`src/rtl/qspi_cmd_pkg.sv`:
```
// Shared definitions for the QSPI command arbiter: operation codes,
// flash opcodes, FSM state encoding and the write-sequence helpers.
package qspi_cmd_pkg;

   localparam logic [3:0] CMD_RDID  = 4'd0;
   localparam logic [3:0] CMD_WREN  = 4'd1;
   localparam logic [3:0] CMD_SE    = 4'd2;
   localparam logic [3:0] CMD_RDSR  = 4'd3;
   localparam logic [3:0] CMD_PP    = 4'd5;
   localparam logic [3:0] CMD_WNVCR = 4'd6;
   localparam logic [3:0] CMD_QPP   = 4'd8;

   localparam logic [7:0] OPC_WREN = 8'h06;
   localparam logic [7:0] OPC_RDSR = 8'h05;

   typedef enum logic [2:0] {
      ST_IDLE,
      ST_WREN,
      ST_GAP,
      ST_OP,
      ST_POLL,
      ST_ACK
   } state_t;

   // Operations that modify the array need a Write Enable in front.
   function automatic logic needs_wren(input logic [3:0] op);
      return (op == CMD_SE) || (op == CMD_PP) || (op == CMD_WNVCR) || (op == CMD_QPP);
   endfunction

   // The same operations leave the device busy and must be polled.
   function automatic logic needs_poll(input logic [3:0] op);
      return needs_wren(op);
   endfunction

endpackage

```
`src/rtl/qspi_rr_arb2.sv`:
```
// Two-port round-robin grant. The pointer remembers the last served port;
// on a tie the other port wins, a lone request always wins.
module qspi_rr_arb2 (
   input  logic clk_25M,
   input  logic I_rst,
   input  logic req0,
   input  logic req1,
   input  logic upd_en,
   input  logic upd_port,
   output logic gnt_valid,
   output logic gnt_port
);

   logic last_port;

   // Grant selection from the current requests and the last-served pointer.
   always_comb begin
      gnt_valid = req0 | req1;
      if (req0 && req1) begin
         gnt_port = ~last_port;
      end else begin
         gnt_port = req1;
      end
   end

   // Pointer resets to port 1 so port 0 wins the first tie.
   always_ff @(posedge clk_25M) begin
      if (I_rst) begin
         last_port <= 1'b1;
      end else if (upd_en) begin
         last_port <= upd_port;
      end
   end

endmodule

```
`src/rtl/qspi_cmd_arbiter.sv`:
```
// Shares one QSPI command driver between two requesters. Each grant runs
// as an atomic sequence: optional WREN, the main op, optional status polls,
// with a one-cycle idle gap after every driver completion.
//
// state   | meaning
// --------+-----------------------------------------------------------
// IDLE    | no command active, arbitrate and latch the winner
// WREN    | Write Enable (06h) active, wait for done
// GAP     | one cycle with command inactive, then enter gap_next
// OP      | main operation active, capture read byte on done
// POLL    | Read Status (05h) active, check busy bit on done
// ACK     | completion pulse already issued, update pointer
module qspi_cmd_arbiter
   import qspi_cmd_pkg::*;
#(
   parameter logic [15:0] POLL_MAX = 16'hFFFF
) (
   input  logic        clk_25M,
   input  logic        I_rst,
   input  logic        W_req0,
   input  logic        W_req1,
   input  logic [3:0]  W_req_type0,
   input  logic [3:0]  W_req_type1,
   input  logic [7:0]  W_req_cmd0,
   input  logic [7:0]  W_req_cmd1,
   input  logic [23:0] W_req_addr0,
   input  logic [23:0] W_req_addr1,
   input  logic [15:0] W_req_data0,
   input  logic [15:0] W_req_data1,
   input  logic        W_done_sig,
   input  logic [7:0]  W_read_data,
   output logic [4:0]  R_cmd_type,
   output logic [7:0]  R_flash_cmd,
   output logic [23:0] R_flash_addr,
   output logic [15:0] R_wr_data,
   output logic        R_ack0,
   output logic        R_ack1,
   output logic [7:0]  R_rdata0,
   output logic [7:0]  R_rdata1,
   output logic        R_err0,
   output logic        R_err1
);

   state_t      state;
   state_t      gap_next;
   logic        sel;
   logic [3:0]  lat_type;
   logic [7:0]  lat_cmd;
   logic [23:0] lat_addr;
   logic [15:0] lat_data;
   logic [7:0]  lat_rdata;
   logic        lat_err;
   logic [15:0] poll_cnt;
   logic [16:0] poll_inc;

   logic        gnt_valid;
   logic        gnt_port;
   logic        done_act;

   logic [3:0]  sel_type;
   logic [7:0]  sel_cmd;
   logic [23:0] sel_addr;
   logic [15:0] sel_data;

   qspi_rr_arb2 u_arb (
      .clk_25M   (clk_25M),
      .I_rst     (I_rst),
      .req0      (W_req0),
      .req1      (W_req1),
      .upd_en    (state == ST_ACK),
      .upd_port  (sel),
      .gnt_valid (gnt_valid),
      .gnt_port  (gnt_port)
   );

   // A done pulse only counts while a command is actually being driven.
   assign done_act = W_done_sig & R_cmd_type[4];
   assign poll_inc = {1'b0, poll_cnt} + 17'd1;

   // Request fields of the port the arbiter would grant this cycle.
   always_comb begin
      if (gnt_port) begin
         sel_type = W_req_type1;
         sel_cmd  = W_req_cmd1;
         sel_addr = W_req_addr1;
         sel_data = W_req_data1;
      end else begin
         sel_type = W_req_type0;
         sel_cmd  = W_req_cmd0;
         sel_addr = W_req_addr0;
         sel_data = W_req_data0;
      end
   end

   // Transaction sequencer with registered command and completion outputs.
   always_ff @(posedge clk_25M) begin
      if (I_rst) begin
         state        <= ST_IDLE;
         gap_next     <= ST_IDLE;
         sel          <= 1'b0;
         lat_type     <= 4'd0;
         lat_cmd      <= 8'd0;
         lat_addr     <= 24'd0;
         lat_data     <= 16'd0;
         lat_rdata    <= 8'd0;
         lat_err      <= 1'b0;
         poll_cnt     <= 16'd0;
         R_cmd_type   <= 5'd0;
         R_flash_cmd  <= 8'd0;
         R_flash_addr <= 24'd0;
         R_wr_data    <= 16'd0;
         R_ack0       <= 1'b0;
         R_ack1       <= 1'b0;
         R_rdata0     <= 8'd0;
         R_rdata1     <= 8'd0;
         R_err0       <= 1'b0;
         R_err1       <= 1'b0;
      end else begin
         R_ack0 <= 1'b0;
         R_ack1 <= 1'b0;
         case (state)
            ST_IDLE: begin
               if (gnt_valid) begin
                  sel      <= gnt_port;
                  lat_type <= sel_type;
                  lat_cmd  <= sel_cmd;
                  lat_addr <= sel_addr;
                  lat_data <= sel_data;
                  lat_err  <= 1'b0;
                  poll_cnt <= 16'd0;
                  if (needs_wren(sel_type)) begin
                     state       <= ST_WREN;
                     R_cmd_type  <= {1'b1, CMD_WREN};
                     R_flash_cmd <= OPC_WREN;
                  end else begin
                     state        <= ST_OP;
                     R_cmd_type   <= {1'b1, sel_type};
                     R_flash_cmd  <= sel_cmd;
                     R_flash_addr <= sel_addr;
                     R_wr_data    <= sel_data;
                  end
               end
            end
            ST_WREN: begin
               if (done_act) begin
                  state       <= ST_GAP;
                  gap_next    <= ST_OP;
                  R_cmd_type  <= 5'd0;
                  R_flash_cmd <= 8'd0;
               end
            end
            ST_OP: begin
               if (done_act) begin
                  lat_rdata   <= W_read_data;
                  state       <= ST_GAP;
                  gap_next    <= needs_poll(lat_type) ? ST_POLL : ST_ACK;
                  R_cmd_type  <= 5'd0;
                  R_flash_cmd <= 8'd0;
               end
            end
            ST_POLL: begin
               if (done_act) begin
                  state       <= ST_GAP;
                  R_cmd_type  <= 5'd0;
                  R_flash_cmd <= 8'd0;
                  if (!W_read_data[0]) begin
                     gap_next <= ST_ACK;
                  end else if (poll_inc >= {1'b0, POLL_MAX}) begin
                     poll_cnt <= POLL_MAX;
                     lat_err  <= 1'b1;
                     gap_next <= ST_ACK;
                  end else begin
                     poll_cnt <= poll_inc[15:0];
                     gap_next <= ST_POLL;
                  end
               end
            end
            ST_GAP: begin
               state <= gap_next;
               case (gap_next)
                  ST_OP: begin
                     poll_cnt     <= 16'd0;
                     R_cmd_type   <= {1'b1, lat_type};
                     R_flash_cmd  <= lat_cmd;
                     R_flash_addr <= lat_addr;
                     R_wr_data    <= lat_data;
                  end
                  ST_POLL: begin
                     R_cmd_type  <= {1'b1, CMD_RDSR};
                     R_flash_cmd <= OPC_RDSR;
                  end
                  ST_ACK: begin
                     if (sel) begin
                        R_ack1   <= 1'b1;
                        R_rdata1 <= lat_rdata;
                        R_err1   <= lat_err;
                     end else begin
                        R_ack0   <= 1'b1;
                        R_rdata0 <= lat_rdata;
                        R_err0   <= lat_err;
                     end
                  end
                  default: begin
                  end
               endcase
            end
            ST_ACK: begin
               state <= ST_IDLE;
            end
            default: begin
               state <= ST_IDLE;
            end
         endcase
      end
   end

endmodule

```
`config.mk`:
```
export PLATFORM = ihp-sg13g2
export DESIGN_NAME = qspi_cmd_arbiter
export DESIGN_NICKNAME = d
export VERILOG_FILES = /design/src/rtl/qspi_cmd_pkg.sv /design/src/rtl/qspi_rr_arb2.sv /design/src/rtl/qspi_cmd_arbiter.sv
export SDC_FILE = /design/constraint.sdc
export NUM_CORES = 1
export LEC_CHECK = 0
export ABC_AREA = 0
export ABC_CLOCK_PERIOD_IN_PS = 1700
export BUFFER_PORTS_ARGS = -buffer_cell sg13g2_buf_2
export CAP_MARGIN = 25
export CORE_AREA = 35 35 212 215
export CTS_CLUSTER_DIAMETER = 200
export CTS_CLUSTER_SIZE = 4
export DETAILED_ROUTE_END_ITERATION = 7
export DIE_AREA = 0 0 247 250
export GPL_TIMING_DRIVEN = 0
export PLACE_DENSITY = 0.8
export SYNTH_ARGS = -nofsm -noshare
export SYNTH_HDL_FRONTEND = slang
export SYNTH_SLANG_ARGS = --single-unit
export TNS_END_PERCENT = 5
```
`constraint.sdc`:
```
create_clock -name clk_25M -period 1.7 [get_ports clk_25M]
set_input_delay 0.17 -clock clk_25M [delete_from_list [all_inputs] [get_ports clk_25M]]
set_output_delay 0.17 -clock clk_25M [all_outputs]
set_load 0.1 [all_outputs]
```
# Word level (Yosys, flattened, before mapping)
# Cells that the tools add are included.
dict set report word_totals {
  reg_bits 158
  inputBits 117
  output_inout_bits 73
  word_cells 127
}
dict set report op_classes {
  add_sub_neg 1
  order_cmp 1
  eq_ne 26
  mux 47
  bitwise 6
  reduce_logical 25
}
# cell n
set op_table {}
lappend op_table {{two-way mux 16 bit} 9}
lappend op_table {{two-way mux 24 bit} 4}
lappend op_table {{case mux 16 bit (3 select lines)} 1}
lappend op_table {{case mux 24 bit (2 select lines)} 1}
lappend op_table {{two-way mux 8 bit} 4}
lappend op_table {{case mux 16 bit (2 select lines)} 1}
lappend op_table {{case mux 8 bit (3 select lines)} 1}
lappend op_table {{case mux 3 bit (3 select lines)} 2}
lappend op_table {{adder 16 x 1 -> 17 bit, second input constant} 1}
lappend op_table {{greater-or-equal comparator 17 x 16 -> 1 bit, second input constant} 1}
lappend op_table {{== test 4 x 3 -> 1 bit, second input constant} 4}
lappend op_table {{!= test 2 bit, second input constant} 8}
lappend op_table {{case mux 8 bit (2 select lines)} 1}
lappend op_table {{two-way mux 3 bit} 5}
lappend op_table {{case mux 5 bit (3 select lines)} 1}
lappend op_table {{== test 3 bit, second input constant} 4}
lappend op_table {{AND reduction 4 bit} 3}
lappend op_table {{two-way mux 1 bit} 10}
lappend op_table {{two-way mux 5 bit} 2}
lappend op_table {{case mux 5 bit (2 select lines)} 1}
lappend op_table {{AND reduction 5 bit} 2}
lappend op_table {{== test 3 x 2 -> 1 bit, second input constant} 3}
lappend op_table {{nonzero test 3 bit} 3}
lappend op_table {{== test 4 x 2 -> 1 bit, second input constant} 2}
lappend op_table {{17 further kinds} 32}

# Longest topological paths before layout
# Gate-level depths: netlist (run 1).
dict set report logic_depth {
  word_depth 10
  ltp_mapped 10
  mapped_depth_nobuf 6
}

# Hierarchy
# Synthesis (run 1) repeated with hierarchy kept, for this count alone.
dict set report unflattened {
  cells_unflattened 992
  hier_area_um2 16053.6
}
# module instances cells_per_inst area_each_um2 seq_area_each_um2
set modules_own_cells {}
lappend modules_own_cells {qspi_cmd_arbiter 1 985 15946.6 7691.2}
lappend modules_own_cells {qspi_rr_arb2 1 7 107.0 49.0}

# Worst setup path after synthesis (run 1)
# OpenSTA, ideal clock, no wires.
dict set report synth_path {
  kind {register to register}
  from {register R_cmd_type[4]}
  to {register R_cmd_type[3]}
  setup_ns 0.138
  arrival_time_ns 1.338
  required_time_ns 1.562
  setup_slack_ns 0.224
  stages_incl_launch_ff 7
  path_buffers 2
  synth_period_minus_slack_ns 1.476
  path_cell_list {dfrbpq_1 > nand2_1 > a21oi_1 > a221oi_1 > buf_2 > buf_2 > a221oi_1}
}
dict set report synth_between {
  elab_chain_len 3
}
# element line
set synth_lines {}
lappend synth_lines {{from (decl)} qspi_cmd_arbiter.sv:32} ;# output logic [4:0] R_cmd_type,
lappend synth_lines {{from (signal assigned)} qspi_cmd_arbiter.sv:133} ;# R_cmd_type <= {1'b1, CMD_WREN};
lappend synth_lines {{from (signal assigned)} qspi_cmd_arbiter.sv:137} ;# R_cmd_type <= {1'b1, sel_type};
lappend synth_lines {{from (signal assigned)} qspi_cmd_arbiter.sv:183} ;# R_cmd_type <= {1'b1, lat_type};
lappend synth_lines {{AND 1 bit} qspi_cmd_arbiter.sv:77} ;# assign done_act = W_done_sig & R_cmd_type[4];
lappend synth_lines {{!= test 2 x 1 -> 1 bit (no line)} --}
lappend synth_lines {{AND reduction 4 bit (no line)} --}
# No other way between the ends.
# A chain may end at the register's enable or synchronous reset.

# Worst setup path in the final report (run 1)
dict set report layout_path {
  from {register u_arb.last_port}
  to {register R_flash_addr[14]}
}
dict set report layout_between {
  elab_chain_len 9
  word_cells_on_any_way 16
  classes_between {eq/ne: 5; mux: 6; bitwise: 1; reduce/logical: 4}
}
# element line
set layout_lines {}
lappend layout_lines {{from (decl)} qspi_rr_arb2.sv:14} ;# logic last_port;
lappend layout_lines {{from (signal assigned)} qspi_rr_arb2.sv:31} ;# last_port <= upd_port;
lappend layout_lines {{NOT 1 bit *} qspi_rr_arb2.sv:20} ;# gnt_port = ~last_port;
lappend layout_lines {{two-way mux 1 bit *} qspi_rr_arb2.sv:19} ;# if (req0 && req1) begin
lappend layout_lines {{two-way mux 4 bit} qspi_cmd_arbiter.sv:82} ;# if (gnt_port) begin
lappend layout_lines {{== test 4 x 2 -> 1 bit or == test 4 x 3 -> 1 bit (tied branches)} qspi_cmd_pkg.sv:27} ;# return (op == CMD_SE) || (op == CMD_PP) || (op == CMD_WNVCR) || (op == CMD_QPP);
lappend layout_lines {{logical OR 1 bit (3 in series)} qspi_cmd_pkg.sv:27}
lappend layout_lines {{!= test 2 bit (no line)} --}
lappend layout_lines {{AND reduction 4 bit (no line)} --}
lappend layout_lines {{to (signal assigned)} qspi_cmd_arbiter.sv:139} ;# R_flash_addr <= sel_addr;
lappend layout_lines {{to (signal assigned)} qspi_cmd_arbiter.sv:185} ;# R_flash_addr <= lat_addr;
lappend layout_lines {{to (decl)} qspi_cmd_arbiter.sv:34} ;# output logic [23:0] R_flash_addr,
# Every way passes the cells marked *; elsewhere a longest branch is shown, timed or not. The select of a mux whose other input is x is not followed.

==> results of run 1 <==
## power by group
group	total (uW)	switching, uW	internal, uW
clock network	4040	1250	2790
registers	5700	117	5580
logic	2900	1830	1060
total	12600	3200	9430
## final timing paths
| check | cells past startpoint | start | slack (ns) | to |
|---|---|---|---|---|
| setup reg to reg | 12 | u_arb.last_port$_SDFFE_PP1P_ | 0.06 | R_flash_addr[14]$_SDFFE_PP0P_ |
| setup / recovery | 12 | u_arb.last_port$_SDFFE_PP1P_ | 0.06 | R_flash_addr[14]$_SDFFE_PP0P_ |
| hold reg to reg | 2 | R_rdata0[4]$_SDFFE_PP0P_ | 0.30 | R_rdata0[4]$_SDFFE_PP0P_ |
| hold / removal | 5 | W_req_type1[0] | 0.11 | lat_type[0]$_SDFFE_PP0P_ |
## what timing repair did
item / CTS / global route
pin swaps: 2 / 2
hold buffers: 8 / 0
setup endpoints to repair: 94 / 74
gates resized for setup: 17 / 13
hold endpoints to repair: 8 / 0
setup buffers: 3 / 1
## flip-flops by register name, indices dropped and copies added (netlist names)
| name | cells |
|---|---|
| lat_data | 16 |
| lat_rdata | 8 |
| R_err0 | 1 |
| R_ack1 | 1 |
| sel | 1 |
| gap_next | 3 |
| state | 3 |
| lat_err | 1 |
| R_err1 | 1 |
| u_arb.last_port | 1 |
| R_ack0 | 1 |
| poll_cnt | 16 |
| R_rdata0 | 8 |
| R_cmd_type | 5 |
| lat_type | 4 |
| lat_addr | 24 |
| lat_cmd | 8 |
| R_wr_data | 16 |
| R_rdata1 | 8 |
| R_flash_cmd | 8 |
| R_flash_addr | 24 |
## per-layer routing
layer	share of wire (%)	GRT usage (%)	wire, um
Metal2	52	22.8	22900
Metal3	45	14.9	19800
Metal4	3.8	0.355	1700
Metal5	0.061	0	27
## kinds of logic after synthesis
logic type             after synthesis  synth area share, %
AO/OA/AOI/OAI                      206                 11.7
XOR/XNOR                             2                0.171
buffers and inverters              153                 9.09
flip-flops                         158                 45.5
multiplexers                        87                 9.28
other                                1               0.0427
AND/OR/NAND/NOR                    429                 24.2
## through the flow
step | total power (uW) | instances | util, % | hold WS, ns | instance area (sq um)
after floorplan | 7790 | 1193 | - | 0.267 | 18200
after global placement | 8370 | 1381 | 64.7 | 0.281 | 19900
after detailed placement | 8550 | 1453 | 66.4 | 0.289 | 20400
after CTS | 12600 | 1515 | 71.9 | 0.0854 | 22100
after global routing | 13100 | 1516 | 72.1 | 0.0910 | 22100
final | 12600 | 1516 | 72.1 | 0.112 | 22100
## layout make-up
type,instances,share of cell area [%]
Buffer,91,5.46
Clock buffer,49,6.79
Clock inverter,2,0.0492
Inverter,62,1.52
Multi-Input combinational cell,724,34.9
Sequential cell,158,35.0
Tie cell,158,5.18
Timing Repair Buffer,272,11.1
## synthesized netlist by cell type, types with 2 or more instances
cell type / count
sg13g2_dfrbpq_1: 158
sg13g2_nand2_1: 118
sg13g2_o21ai_1: 105
sg13g2_nor2_1: 88
sg13g2_mux2_1: 87
sg13g2_a21oi_1: 72
sg13g2_inv_1: 62
sg13g2_nand2b_1: 52
sg13g2_nor2b_1: 48
sg13g2_nor4_2: 37
sg13g2_nor3_1: 31
sg13g2_buf_1: 28
sg13g2_buf_2: 27
sg13g2_a221oi_1: 18
sg13g2_buf_4: 17
sg13g2_buf_8: 16
sg13g2_and2_1: 10
sg13g2_nand3_1: 9
sg13g2_nand3b_1: 6
sg13g2_a21o_1: 5
sg13g2_a22oi_1: 5
sg13g2_nor2_2: 4
sg13g2_nor3_2: 4
sg13g2_and3_1: 3
sg13g2_and4_1: 3
sg13g2_buf_16: 3
sg13g2_nand4_1: 3
sg13g2_or2_1: 3
sg13g2_or3_1: 3
sg13g2_nor4_1: 2
sg13g2_or4_1: 2
sg13g2_xor2_1: 2
## critical path, stage by stage (launching register included)
cell and delay [ns]:
sg13g2_dfrbpq_1 0.19, sg13g2_nand2_2 0.07, sg13g2_and2_1 0.09, sg13g2_buf_2 0.09
sg13g2_a221oi_1 0.16, sg13g2_nor3_1 0.10, sg13g2_buf_4 0.12, sg13g2_buf_8 0.08
sg13g2_buf_2 0.15, sg13g2_buf_8 0.11, sg13g2_buf_1 0.15, sg13g2_o21ai_1 0.14
sg13g2_nand2b_1 0.08
==> reports/summary.log, run 1 <==
INFO  pwr            ir_drop=14.5mV
INFO  cts            clk_root_buffer_cell=sg13g2_buf_8
INFO  place          buffer_ports.inserted=188
INFO  place          gpl.final_weighted_congestion=0.555
INFO  drt            drt_total_wl=44.4mm
INFO  floorplanning  die_width=247um
INFO  cells_and_area mostFrequentLayoutCells=sg13g2_buf_2 (234), sg13g2_dfrbpq_1 (158), sg13g2_tiehi (158)
INFO  floorplanning  initial_utilization=55.4%
INFO  grt            global_route_wire_length_before_repair=65.1mm
INFO  grt            remaining_global_route_overflow=0
INFO  setup_path     cp.arrival=1.90ns
INFO  pwr            cellPowerDensity=571mW/mm^2
INFO  place          detailedPlacementHpwl=35.6mm
INFO  cts            cts.reportedPaths.clkPinSlew=0.03ns
INFO  drt            post_drt_wl_per_cell=29.3um
INFO  floorplanning  io-pin-count=190
INFO  cts            cts_tree=done
INFO  timing         fin_clk_skew=0.0112ns
INFO  run_status     outcome=finished, violations left
INFO  run_status     violations_in_the_final_reports=fanout limit
INFO  place          dp_worst_setup_slack=-0.537ns
INFO  logic_synthesis synth.ff_latch_count=158
INFO  setup_path     start_kind=register
INFO  timing         worst_slew_margin_relative_to_its_limit=85.6%
INFO  timing         final-max-slew-violation-count=0
INFO  run            maxCapViolations=0
INFO  setup_path     crit_required=1.95ns
INFO  cells_and_area layout_commonest_cell=sg13g2_buf_2
INFO  cts            cts_sinks=158
INFO  min_path       worstHoldPathType=in -> reg
INFO  cells_and_area final.fill_count=1396
INFO  grt            grt_pass1_vias=8787
INFO  logic_synthesis synth_ff_type=sg13g2_dfrbpq_1
INFO  setup_path     setup.worst_path.end_class=register
INFO  logic_synthesis netlist.top_cell.by_area=sg13g2_dfrbpq_1
INFO  timing         final.setup.tns=0ns
INFO  logic_synthesis yosysUniqueCellTypes=37
INFO  floorplanning  tap-cell-count=0
INFO  cells_and_area antenna_cells=0
INFO  drt            first_pass_iters=4
INFO  grt            grt_start_max_net_pins=17
INFO  timing         final-setup-viol-count=0
INFO  setup_path     critPathMaxFanout=8
INFO  floorplanning  floorplan.die.height=250um
INFO  floorplanning  dieArea=0.0618sqmm
INFO  cells_and_area post_route_cells_drive_above_1_share=24.7%
INFO  drt            detail_route.vias_per_cell=5.67
INFO  timing         timing.final.crit_period=1.64ns
INFO  setup_path     timing_worst_setup_path_type=reg -> reg
INFO  drt            vias=8602
INFO  cells_and_area net_count_final=1633
INFO  grt            global_route_total_usage_across_every_layer=9.31%
INFO  cts            worstSkewPairLatency=0.37ns
INFO  logic_synthesis post_synth.cell_area_avg=16.4squm
INFO  drt            detail_route.iter0.violations=458
INFO  cells_and_area area_growth=30.1%
INFO  cts            clock_path_buffers=3
INFO  timing         rsz0062_at_grt=yes
INFO  timing         hold_violation_total_from_the_final_report=0
INFO  pwr            power.leakage=0.696uW
INFO  floorplanning  core_region_area=0.0307sqmm
INFO  logic_synthesis yosysTopAreaCellShare=45.5%
INFO  floorplanning  placement_row_count=46
INFO  logic_synthesis synth_seq_area_share=45.5%
INFO  logic_synthesis yosys-top-cells-area=sg13g2_dfrbpq_1 (45%), sg13g2_mux2_1 (9.3%), sg13g2_o21ai_1 (5.6%)
INFO  drt            drc_errors=0
INFO  logic_synthesis synth_cells=1036
INFO  cells_and_area final-seq-area=0.00774sqmm
INFO  timing         pins_over_their_fanout_limit=1
INFO  timing         final.setup.worst_slack=0.0565ns
INFO  timing         finalCritPeriodShare=96.7%
INFO  drt            antenna_left=0
INFO  cts            cts.htree.levels=5
INFO  timing         tightest_slew=0.362ns
INFO  grt            antenna_found_initial=0
INFO  timing         timing.fmax=0.608GHz
INFO  logic_synthesis synthesis.yosys.warnings=1
INFO  cells_and_area multiInputGateArea=0.00773sqmm
INFO  cts            num_cts_buffers=49
INFO  logic_synthesis post_synth_instance_area=0.0170sqmm
No activity file was read; power rests on OpenSTA's default activity.
==> run 2, diff against run 1 <==
ABC_AREA = 1   (was 0)
ABC_CLOCK_PERIOD_IN_PS = 2100   (was 1700)
CORE_AREA = 35 35 208 211   (was 35 35 212 215)
DIE_AREA = 0 0 243 246   (was 0 0 247 250)
GPL_ROUTABILITY_DRIVEN = 0   (was default)
clock period = 2.1 ns   (was 1.7 ns; I/O delays follow)
==> run 2 against run 1 <==
Net effect:
- the flow still finishes with violations (fanout limit)
- critical path depth rose by 7
- synthesized cell count rose by 4.2%
- largest cell class unchanged
- critical path type unchanged
- highest routed layer unchanged
- first-iteration DRC count rose by 5.5%
- hold slack got worse by 0.073 ns
==> reports/summary.log, run 2 <==
INFO  pwr            cellPowerDensity=655mW/mm^2 [+15%]
INFO  place          detailedPlacementHpwl=32.2mm [-9.6%]
INFO  timing         timing.fmax=0.509GHz [-16%]
INFO  cells_and_area mostFrequentLayoutCells=sg13g2_buf_2 (212), sg13g2_dfrbpq_1 (158), sg13g2_tiehi (158)
INFO  cells_and_area post_route_cells_drive_above_1_share=27.8% [+3.1 points]
INFO  cells_and_area fin_cells=1543 [+1.8%]
INFO  floorplanning  io-pin-count=190 [unchanged]
INFO  setup_path     setup.reg_to_reg.worst_slack=0.14ns [+0.08 ns]
INFO  cts            clock_path_buffers=3 [unchanged]
INFO  drt            antenna_left=0 [unchanged]
INFO  cells_and_area net_count_final=1660 [+1.7%]
INFO  place          placed_cells_incl_taps=1485 [+2.2%]
INFO  setup_path     timing.rr.start=u_arb.last_port$_SDFFE_PP1P_
INFO  setup_path     start_kind=register
INFO  setup_path     worstRegToRegCells=19 [+7]
INFO  floorplanning  tap-cell-count=0 [unchanged]
INFO  cells_and_area layout_commonest_cell=sg13g2_buf_2
INFO  setup_path     cp.arrival=2.21ns [+0.31 ns]
INFO  cells_and_area top_regs=R_flash_addr x24, lat_addr x24
INFO  run_status     violations_in_the_final_reports=fanout limit
INFO  pwr            ir_drop=16.3mV [+12%]
INFO  timing         final-setup-viol-count=0 [unchanged]
INFO  drt            wl_metal2=22.0mm [-3.8%]
INFO  logic_synthesis synth_ff_type=sg13g2_dfrbpq_1
INFO  timing         timing.final.crit_period=1.96ns [+0.320 ns]
INFO  floorplanning  core_region_area=0.0294sqmm [-4.3%]
INFO  cts            cts_sinks=158 [unchanged]
INFO  run_status     outcome=finished, violations left
INFO  drt            detail_route.vias_per_cell=5.36 [-5.6%]
INFO  drt            drc_errors=0 [unchanged]
INFO  cts            cts.htree.levels=5 [unchanged]
INFO  drt            post_drt_wl_per_cell=26.0um [-11%]
INFO  timing         final-max-slew-violation-count=0 [unchanged]
INFO  grt            global_route_total_usage_across_every_layer=8.82% [-0.48 points]
INFO  cells_and_area final.fill_count=1373 [-1.6%]
INFO  grt            global_route_wire_length_before_repair=60.1mm [-7.8%]
INFO  min_path       hp_start=W_read_data[0]
INFO  drt            vias=8266 [-3.9%]
INFO  floorplanning  placement_row_count=45 [-2.2%]
INFO  logic_synthesis synthMostInstantiatedCell=sg13g2_dfrbpq_1
INFO  timing         tightest_slew=0.363ns [+0.000610 ns]
INFO  timing         rsz0062_at_grt=no
INFO  timing         fin_clk_skew=0.00536ns [-0.00582 ns]
INFO  timing         pins_over_their_fanout_limit=1 [unchanged]
INFO  setup_path     timing_worst_setup_path_type=reg -> reg
INFO  grt            antenna_found_initial=0 [unchanged]
INFO  floorplanning  die_width=243um [-1.6%]
INFO  logic_synthesis synth.ff_latch_count=158 [unchanged]
INFO  timing         worst_slew_margin_relative_to_its_limit=85.5% [about the same]
INFO  cts            clk_root_buffer_cell=sg13g2_buf_8
INFO  timing         hold_ws=0.0382ns [-0.0734 ns]
INFO  timing         finalCritPeriodShare=93.5% [-3.2 points]
INFO  drt            detail_route.iter0.violations=483 [+5.5%]
INFO  pwr            power.leakage=0.667uW [-4.2%]
INFO  cells_and_area area_growth=30.3%
INFO  cells_and_area final_std_cell_area_no_fill=0.0212sqmm [-4.4%]
INFO  cts            worstSkewPairLatency=0.37ns [about the same]
INFO  place          buffer_ports.inserted=187 [-0.53%]
INFO  floorplanning  initial_utilization=55.3% [-0.14 points]
INFO  cts            postCtsSetupRepairBufs=0 [-3]
INFO  setup_path     critPathMaxFanout=8 [unchanged]
INFO  logic_synthesis synthesis.yosys.warnings=1 [unchanged]
INFO  run            maxCapViolations=0 [unchanged]
INFO  setup_path     crit_required=2.35ns [+0.40 ns]
INFO  min_path       worstHoldPathType=in -> reg
INFO  grt            remaining_global_route_overflow=0 [unchanged]
INFO  place          placement.cell_area=0.0195sqmm [-4.2%]
INFO  logic_synthesis post_synth_instance_area=0.0162sqmm [-4.5%]
INFO  grt            grt_pass1_vias=8380 [-4.6%]
INFO  grt            grt_start_max_net_pins=17 [unchanged]
INFO  logic_synthesis yosys-top-cells-area=sg13g2_dfrbpq_1 (48%), sg13g2_a21oi_1 (6.7%), sg13g2_nand2_2 (6.2%)
INFO  cts            num_cts_buffers=49 [unchanged]
INFO  min_path       holdPathStages=3 [-2]
INFO  logic_synthesis yosysTopAreaCellShare=47.7% [+2.2 points]
INFO  cts            cts.reportedPaths.clkPinSlew=0.03ns [about the same]
INFO  logic_synthesis netlist.top_cell.by_area=sg13g2_dfrbpq_1
INFO  drt            metal4RoutedLength=1.71mm [+0.59%]
INFO  floorplanning  dieArea=0.0598sqmm [-3.2%]
INFO  drt            first_pass_iters=5 [+1]
INFO  drt            top_layer=Metal5
INFO  setup_path     setup.worst_path.end_class=register
INFO  cts            cts_tree=done
INFO  floorplanning  floorplan.die.height=246um [-1.6%]
INFO  setup_path     setup.worst_path.start=u_arb.last_port$_SDFFE_PP1P_
INFO  logic_synthesis post_synth.cell_area_avg=15.0squm [-8.4%]
INFO  logic_synthesis yosysUniqueCellTypes=30 [-19%]
INFO  logic_synthesis synth_common_cells=sg13g2_dfrbpq_1 (158), sg13g2_inv_1 (151), sg13g2_nand2_1 (121)
INFO  logic_synthesis synth_cells=1080 [+4.2%]
INFO  drt            route.metal3.wl=16.4mm [-17%]
INFO  cells_and_area antenna_cells=0 [unchanged]
INFO  logic_synthesis synth_seq_area_share=47.7% [+2.2 points]
INFO  timing         hold_violation_total_from_the_final_report=0 [unchanged]
INFO  drt            drt_total_wl=40.1mm [-9.6%]
-- run 2: through the flow --
stage | setup TNS (ns) | power (uW) | setup slack [ns] | util, %
final | 0 | 13900 | 0.137 | 72.0
after global routing | 0 | 14500 | 0.0197 | 72.0
after CTS | 0 | 13900 | 0.0202 | 72.0
after floorplan | 0 | 9250 | 0.687 | -
after global placement | 0 | 10300 | 0.434 | 64.9
after detailed placement | -2.23 | 10600 | -0.0982 | 66.4
-- run 2: where the power goes --
| group | total, uW | internal [uW] | switching, uW |
|---|---|---|---|
| clock | 3290 | 2260 | 1030 |
| sequential | 5290 | 5090 | 203 |
| combinational | 5290 | 1660 | 3630 |
-- run 2: worst paths after layout --
path / end
max: R_flash_addr[5]$_SDFFE_PP0P_
min: lat_rdata[0]$_SDFFE_PP0P_
max reg2reg: R_flash_addr[5]$_SDFFE_PP0P_
min reg2reg: R_rdata1[6]$_SDFFE_PP0P_
-- run 2: per-layer routing --
layer	global-route usage (%)	vias to the layer above
Metal5	0	-
Metal4	0.234	5
Metal3	13.1	250
Metal2	22.9	3662
Metal1	-	4349
-- run 2: worst max-delay path, stage by stage, from the launching register on --
cell and delay (ns):
sg13g2_dfrbpq_1 0.21, sg13g2_nand2_2 0.12, sg13g2_nand2_2 0.06, sg13g2_buf_8 0.08, sg13g2_buf_4 0.13, sg13g2_nand2_2 0.06
sg13g2_nand2_1 0.07, sg13g2_inv_1 0.08, sg13g2_nand2_1 0.05, sg13g2_nand3_1 0.10, sg13g2_nand2_2 0.07, sg13g2_nand2_2 0.10
sg13g2_nand2_2 0.06, sg13g2_buf_8 0.09, sg13g2_nand2_2 0.13, sg13g2_buf_8 0.13, sg13g2_buf_2 0.15, sg13g2_nand2_2 0.05
sg13g2_nand2_2 0.05, sg13g2_nor2b_2 0.05
-- run 2: what timing repair did --
action                                 in CTS  in global routing
pin swaps                                   0                  0
hold buffers                                7                  0
gates cloned                                0                  0
endpoints found under the hold margin       7                  0
setup endpoints to repair                  32                 32
gates resized for setup                     1                  5
-- run 2: cell families (layout without fill, tap and decap cells) --
group,after synthesis,after routing,synth area share [%]
DFF,158,158,47.7
buffers and inverters,223,529,10.1
xor gates and xnor gates,9,9,0.804
other,1,158,0.0447
muxes,46,46,5.14
and+or+nand+nor,411,411,23.1
AOI/OAI and AO/OA,232,232,13.1
-- run 2: cell type report --
class / count / area [sq um] / share of cell area (%)
plain buffers: 67 / 780 / 3.69
multi-input cells: 698 / 6860 / 32.4
tie cells: 158 / 1150 / 5.42
flip-flops and latches: 158 / 7740 / 36.6
inverters: 156 / 858 / 4.05
clock buffers: 49 / 1500 / 7.11
clock inverters: 2 / 10.9 / 0.0514
repair buffers: 255 / 2270 / 10.7
==> run 3, diff against run 2 <==
PLACE_DENSITY = 0.89   (was 0.8)
==> run 3 against run 2 <==
Net effect:
- the flow still finishes with violations (fanout limit)
- power about the same
- via count increased by 1.5%
- maximum frequency grew 2.0%
- sequential cell count did not move
- clock skew rose by 0.0015 ns
- hold slack got worse by 0.0055 ns
- global-route usage is essentially flat
- design area about the same
==> reports/summary.log, run 3 (synthesis gave the netlist of run 2 again) <==
INFO  run_status     outcome=finished, violations left
INFO  run_status     violations_in_the_final_reports=fanout limit
INFO  timing         hold_violation_total_from_the_final_report=0 [unchanged]
INFO  drt            detail_route.iter0.violations=481 [-0.41%]
INFO  cells_and_area top_regs=R_flash_addr x24, lat_addr x24
INFO  place          placement.cell_area=0.0195sqmm [unchanged]
INFO  drt            drt_total_wl=40.4mm [+0.68%]
INFO  cells_and_area final.fill_count=1366 [-0.51%]
INFO  drt            post_drt_wl_per_cell=26.2um [+0.75%]
INFO  setup_path     crit_required=2.35ns [about the same]
INFO  cells_and_area multiInputGateArea=0.00686sqmm [unchanged]
INFO  setup_path     start_kind=register
INFO  timing         timing.final.crit_period=1.92ns [-0.0388 ns]
INFO  drt            antenna_left=0 [unchanged]
INFO  grt            grt_pass1_vias=8338 [-0.50%]
INFO  cells_and_area antenna_cells=0 [unchanged]
INFO  floorplanning  tap-cell-count=0 [unchanged]
INFO  floorplanning  die_width=243um [unchanged]
INFO  drt            route.metal3.wl=16.0mm [-2.3%]
INFO  floorplanning  core_region_area=0.0294sqmm [unchanged]
INFO  cells_and_area post_route_cells_drive_above_1_share=27.8% [about the same]
INFO  timing         tightest_slew=0.396ns [+0.0335 ns]
INFO  drt            vias=8394 [+1.5%]
INFO  pwr            cellPowerDensity=656mW/mm^2 [+0.11%]
INFO  pwr            internal_power=9000uW [about the same]
INFO  floorplanning  floorplan.die.height=246um [unchanged]
INFO  floorplanning  placement_row_count=45 [unchanged]
INFO  setup_path     cp.arrival=2.17ns [-0.04 ns]
INFO  cells_and_area final-seq-area=0.00774sqmm [unchanged]
INFO  setup_path     setup.reg_to_reg.worst_slack=0.18ns [+0.04 ns]
INFO  setup_path     timing_worst_setup_path_type=reg -> reg
INFO  cts            clk_root_buffer_cell=sg13g2_buf_8
INFO  cts            clock_path_buffers=3 [unchanged]
INFO  floorplanning  initial_utilization=55.3% [unchanged]
INFO  timing         hold_ws=0.0326ns [-0.00554 ns]
INFO  timing         pins_over_their_fanout_limit=1 [unchanged]
INFO  pwr            power.leakage=0.668uW [+0.12%]
INFO  place          detailedPlacementHpwl=32.6mm [+1.4%]
INFO  drt            detail_route.vias_per_cell=5.44 [+1.6%]
INFO  cts            num_cts_buffers=49 [unchanged]
INFO  grt            global_route_wire_length_before_repair=60.2mm [+0.24%]
INFO  timing         fin_clk_skew=0.00687ns [+0.00150 ns]
INFO  cts            cts.reportedPaths.clkPinSlew=0.03ns [about the same]
INFO  cts            postCtsSetupRepairBufs=0 [unchanged]
INFO  floorplanning  io-pin-count=190 [unchanged]
INFO  setup_path     cpMaxStageDelayCell=sg13g2_dfrbpq_1
INFO  grt            global_route_total_usage_across_every_layer=8.81% [-0.016 points]
INFO  timing         worst_slew_margin_relative_to_its_limit=84.2% [-1.3 points]
INFO  drt            drc_errors=0 [unchanged]
INFO  setup_path     setup.worst_path.end_class=register
INFO  floorplanning  dieArea=0.0598sqmm [unchanged]
INFO  timing         final-setup-viol-count=0 [unchanged]
INFO  pwr            design_power_total=13900uW [about the same]
INFO  cells_and_area final_std_cell_area_no_fill=0.0211sqmm [about the same]
INFO  drt            metal4RoutedLength=1.89mm [+10%]
INFO  cells_and_area net_count_final=1659 [-0.060%]
INFO  grt            grt_start_max_net_pins=17 [unchanged]
INFO  pwr            power.share.switching=35.1% [+0.036 points]
INFO  timing         timing.fmax=0.520GHz [+2.0%]
INFO  cts            cts_tree=done
INFO  drt            wl_metal2=22.5mm [+2.2%]
INFO  timing         final-max-slew-violation-count=0 [unchanged]
INFO  pwr            net-switching-power=4870uW [+0.14%]
INFO  min_path       worstHoldPathType=in -> reg
INFO  setup_path     cpMostUsedCell=sg13g2_nand2_2
INFO  cells_and_area mostFrequentLayoutCells=sg13g2_buf_2 (212), sg13g2_dfrbpq_1 (158), sg13g2_tiehi (158)
INFO  pwr            clock_power_share=23.7% [about the same]
INFO  timing         rsz0062_at_grt=no
INFO  pwr            power.combinational.fraction=38.2% [about the same]
INFO  setup_path     critPathMaxFanout=8 [unchanged]
INFO  drt            first_pass_iters=5 [unchanged]
INFO  cts            worstSkewPairLatency=0.37ns [about the same]
INFO  timing         finalCritPeriodShare=91.7% [-1.8 points]
INFO  cts            cts.htree.levels=5 [unchanged]
INFO  cts            cts_sinks=158 [unchanged]
INFO  grt            antenna_found_initial=0 [unchanged]
INFO  setup_path     critical_path.cell_chain=nand2_2 > nand2_2 > buf_8 > buf_4 > nand2_2 > nand2_1 > inv_1 > nand2_1 > nand3_1 > nand2_2 > nand2_2 > nand2_2 > buf_8 > nand2_2 > buf_8 > buf_2 > nand2_2 > nand2_2 > nor2b_2
INFO  run            maxCapViolations=0 [unchanged]
INFO  pwr            share_of_total_power_in_sequential_cells=38.1% [about the same]
INFO  cells_and_area area_growth=30.2% [about the same]
INFO  pwr            ir_drop=9.48mV [-42%]
INFO  timing         final.setup.tns=0ns [unchanged]
INFO  cells_and_area layout_commonest_cell=sg13g2_buf_2
INFO  place          buffer_ports.inserted=187 [unchanged]
INFO  setup_path     timing.critical_path.slowest_cell_delay=0.19ns [-0.02 ns]
INFO  grt            remaining_global_route_overflow=0 [unchanged]
==> run 3: cell count changes in the layout (fill, tap and decap cells not counted), sizes merged <==
cell         before  now
dlygate4sd3       7    6
==> run 3: per-layer routing <==
layer / track usage [%] / vias to the layer above / part of all wire [%]
Metal1: - / 4340 / -
Metal2: 23.3 / 3778 / 56
Metal3: 12.6 / 273 / 40
Metal4: 0.340 / 3 / 4.7
Metal5: 0 / - / 0.057
==> run 3: what timing repair did <==
action                     CTS  global route
setup endpoints to repair   24            32
hold buffers                 6             0
resized for setup            1             5
hold endpoints to repair     6             0
==> run 3: final timing paths <==
kind,from,to,depth (start not counted)
setup / recovery,u_arb.last_port$_SDFFE_PP1P_,R_flash_addr[18]$_SDFFE_PP0P_,19
hold / removal,W_read_data[7],lat_rdata[7]$_SDFFE_PP0P_,3
setup reg to reg,u_arb.last_port$_SDFFE_PP1P_,R_flash_addr[18]$_SDFFE_PP0P_,19
hold reg to reg,R_rdata1[4]$_SDFFE_PP0P_,R_rdata1[4]$_SDFFE_PP0P_,2
==> run 3: cell type report <==
class	instances	area share, %
Clock buffer	49	7.11
Buffer	67	3.69
Inverter	156	4.06
Sequential cell	158	36.6
Clock inverter	2	0.0515
Timing Repair Buffer	254	10.6
Tie cell	158	5.42
Multi-Input combinational cell	698	32.4
==> run 3: critical path: cells and delay by family (launching register included) <==
kind	cells	cell delay, ns
flops	1	0.19
buf+inv	6	0.65
simple gates	13	0.96
==> run 3: power groups by stage <==
stage | logic (uW) | clock network [uW] | registers, uW
2_1_floorplan | 2470 | 0 | 6790
3_3_place_gp | 4950 | 0 | 5290
3_5_place_dp | 5240 | 0 | 5320
4_1_cts | 5300 | 3300 | 5290
5_1_grt | 5680 | 3430 | 5340
6_report | 5300 | 3280 | 5290
==> run 3: through the flow <==
stage          instances  worst slack, ns  utilization, %
3_5_place_dp        1485           -0.125            66.4
5_1_grt             1542           0.0166            72.0
2_1_floorplan       1237            0.687               -
4_1_cts             1542           0.0636            71.9
3_3_place_gp        1424            0.451            64.9
6_report            1542            0.175            72.0
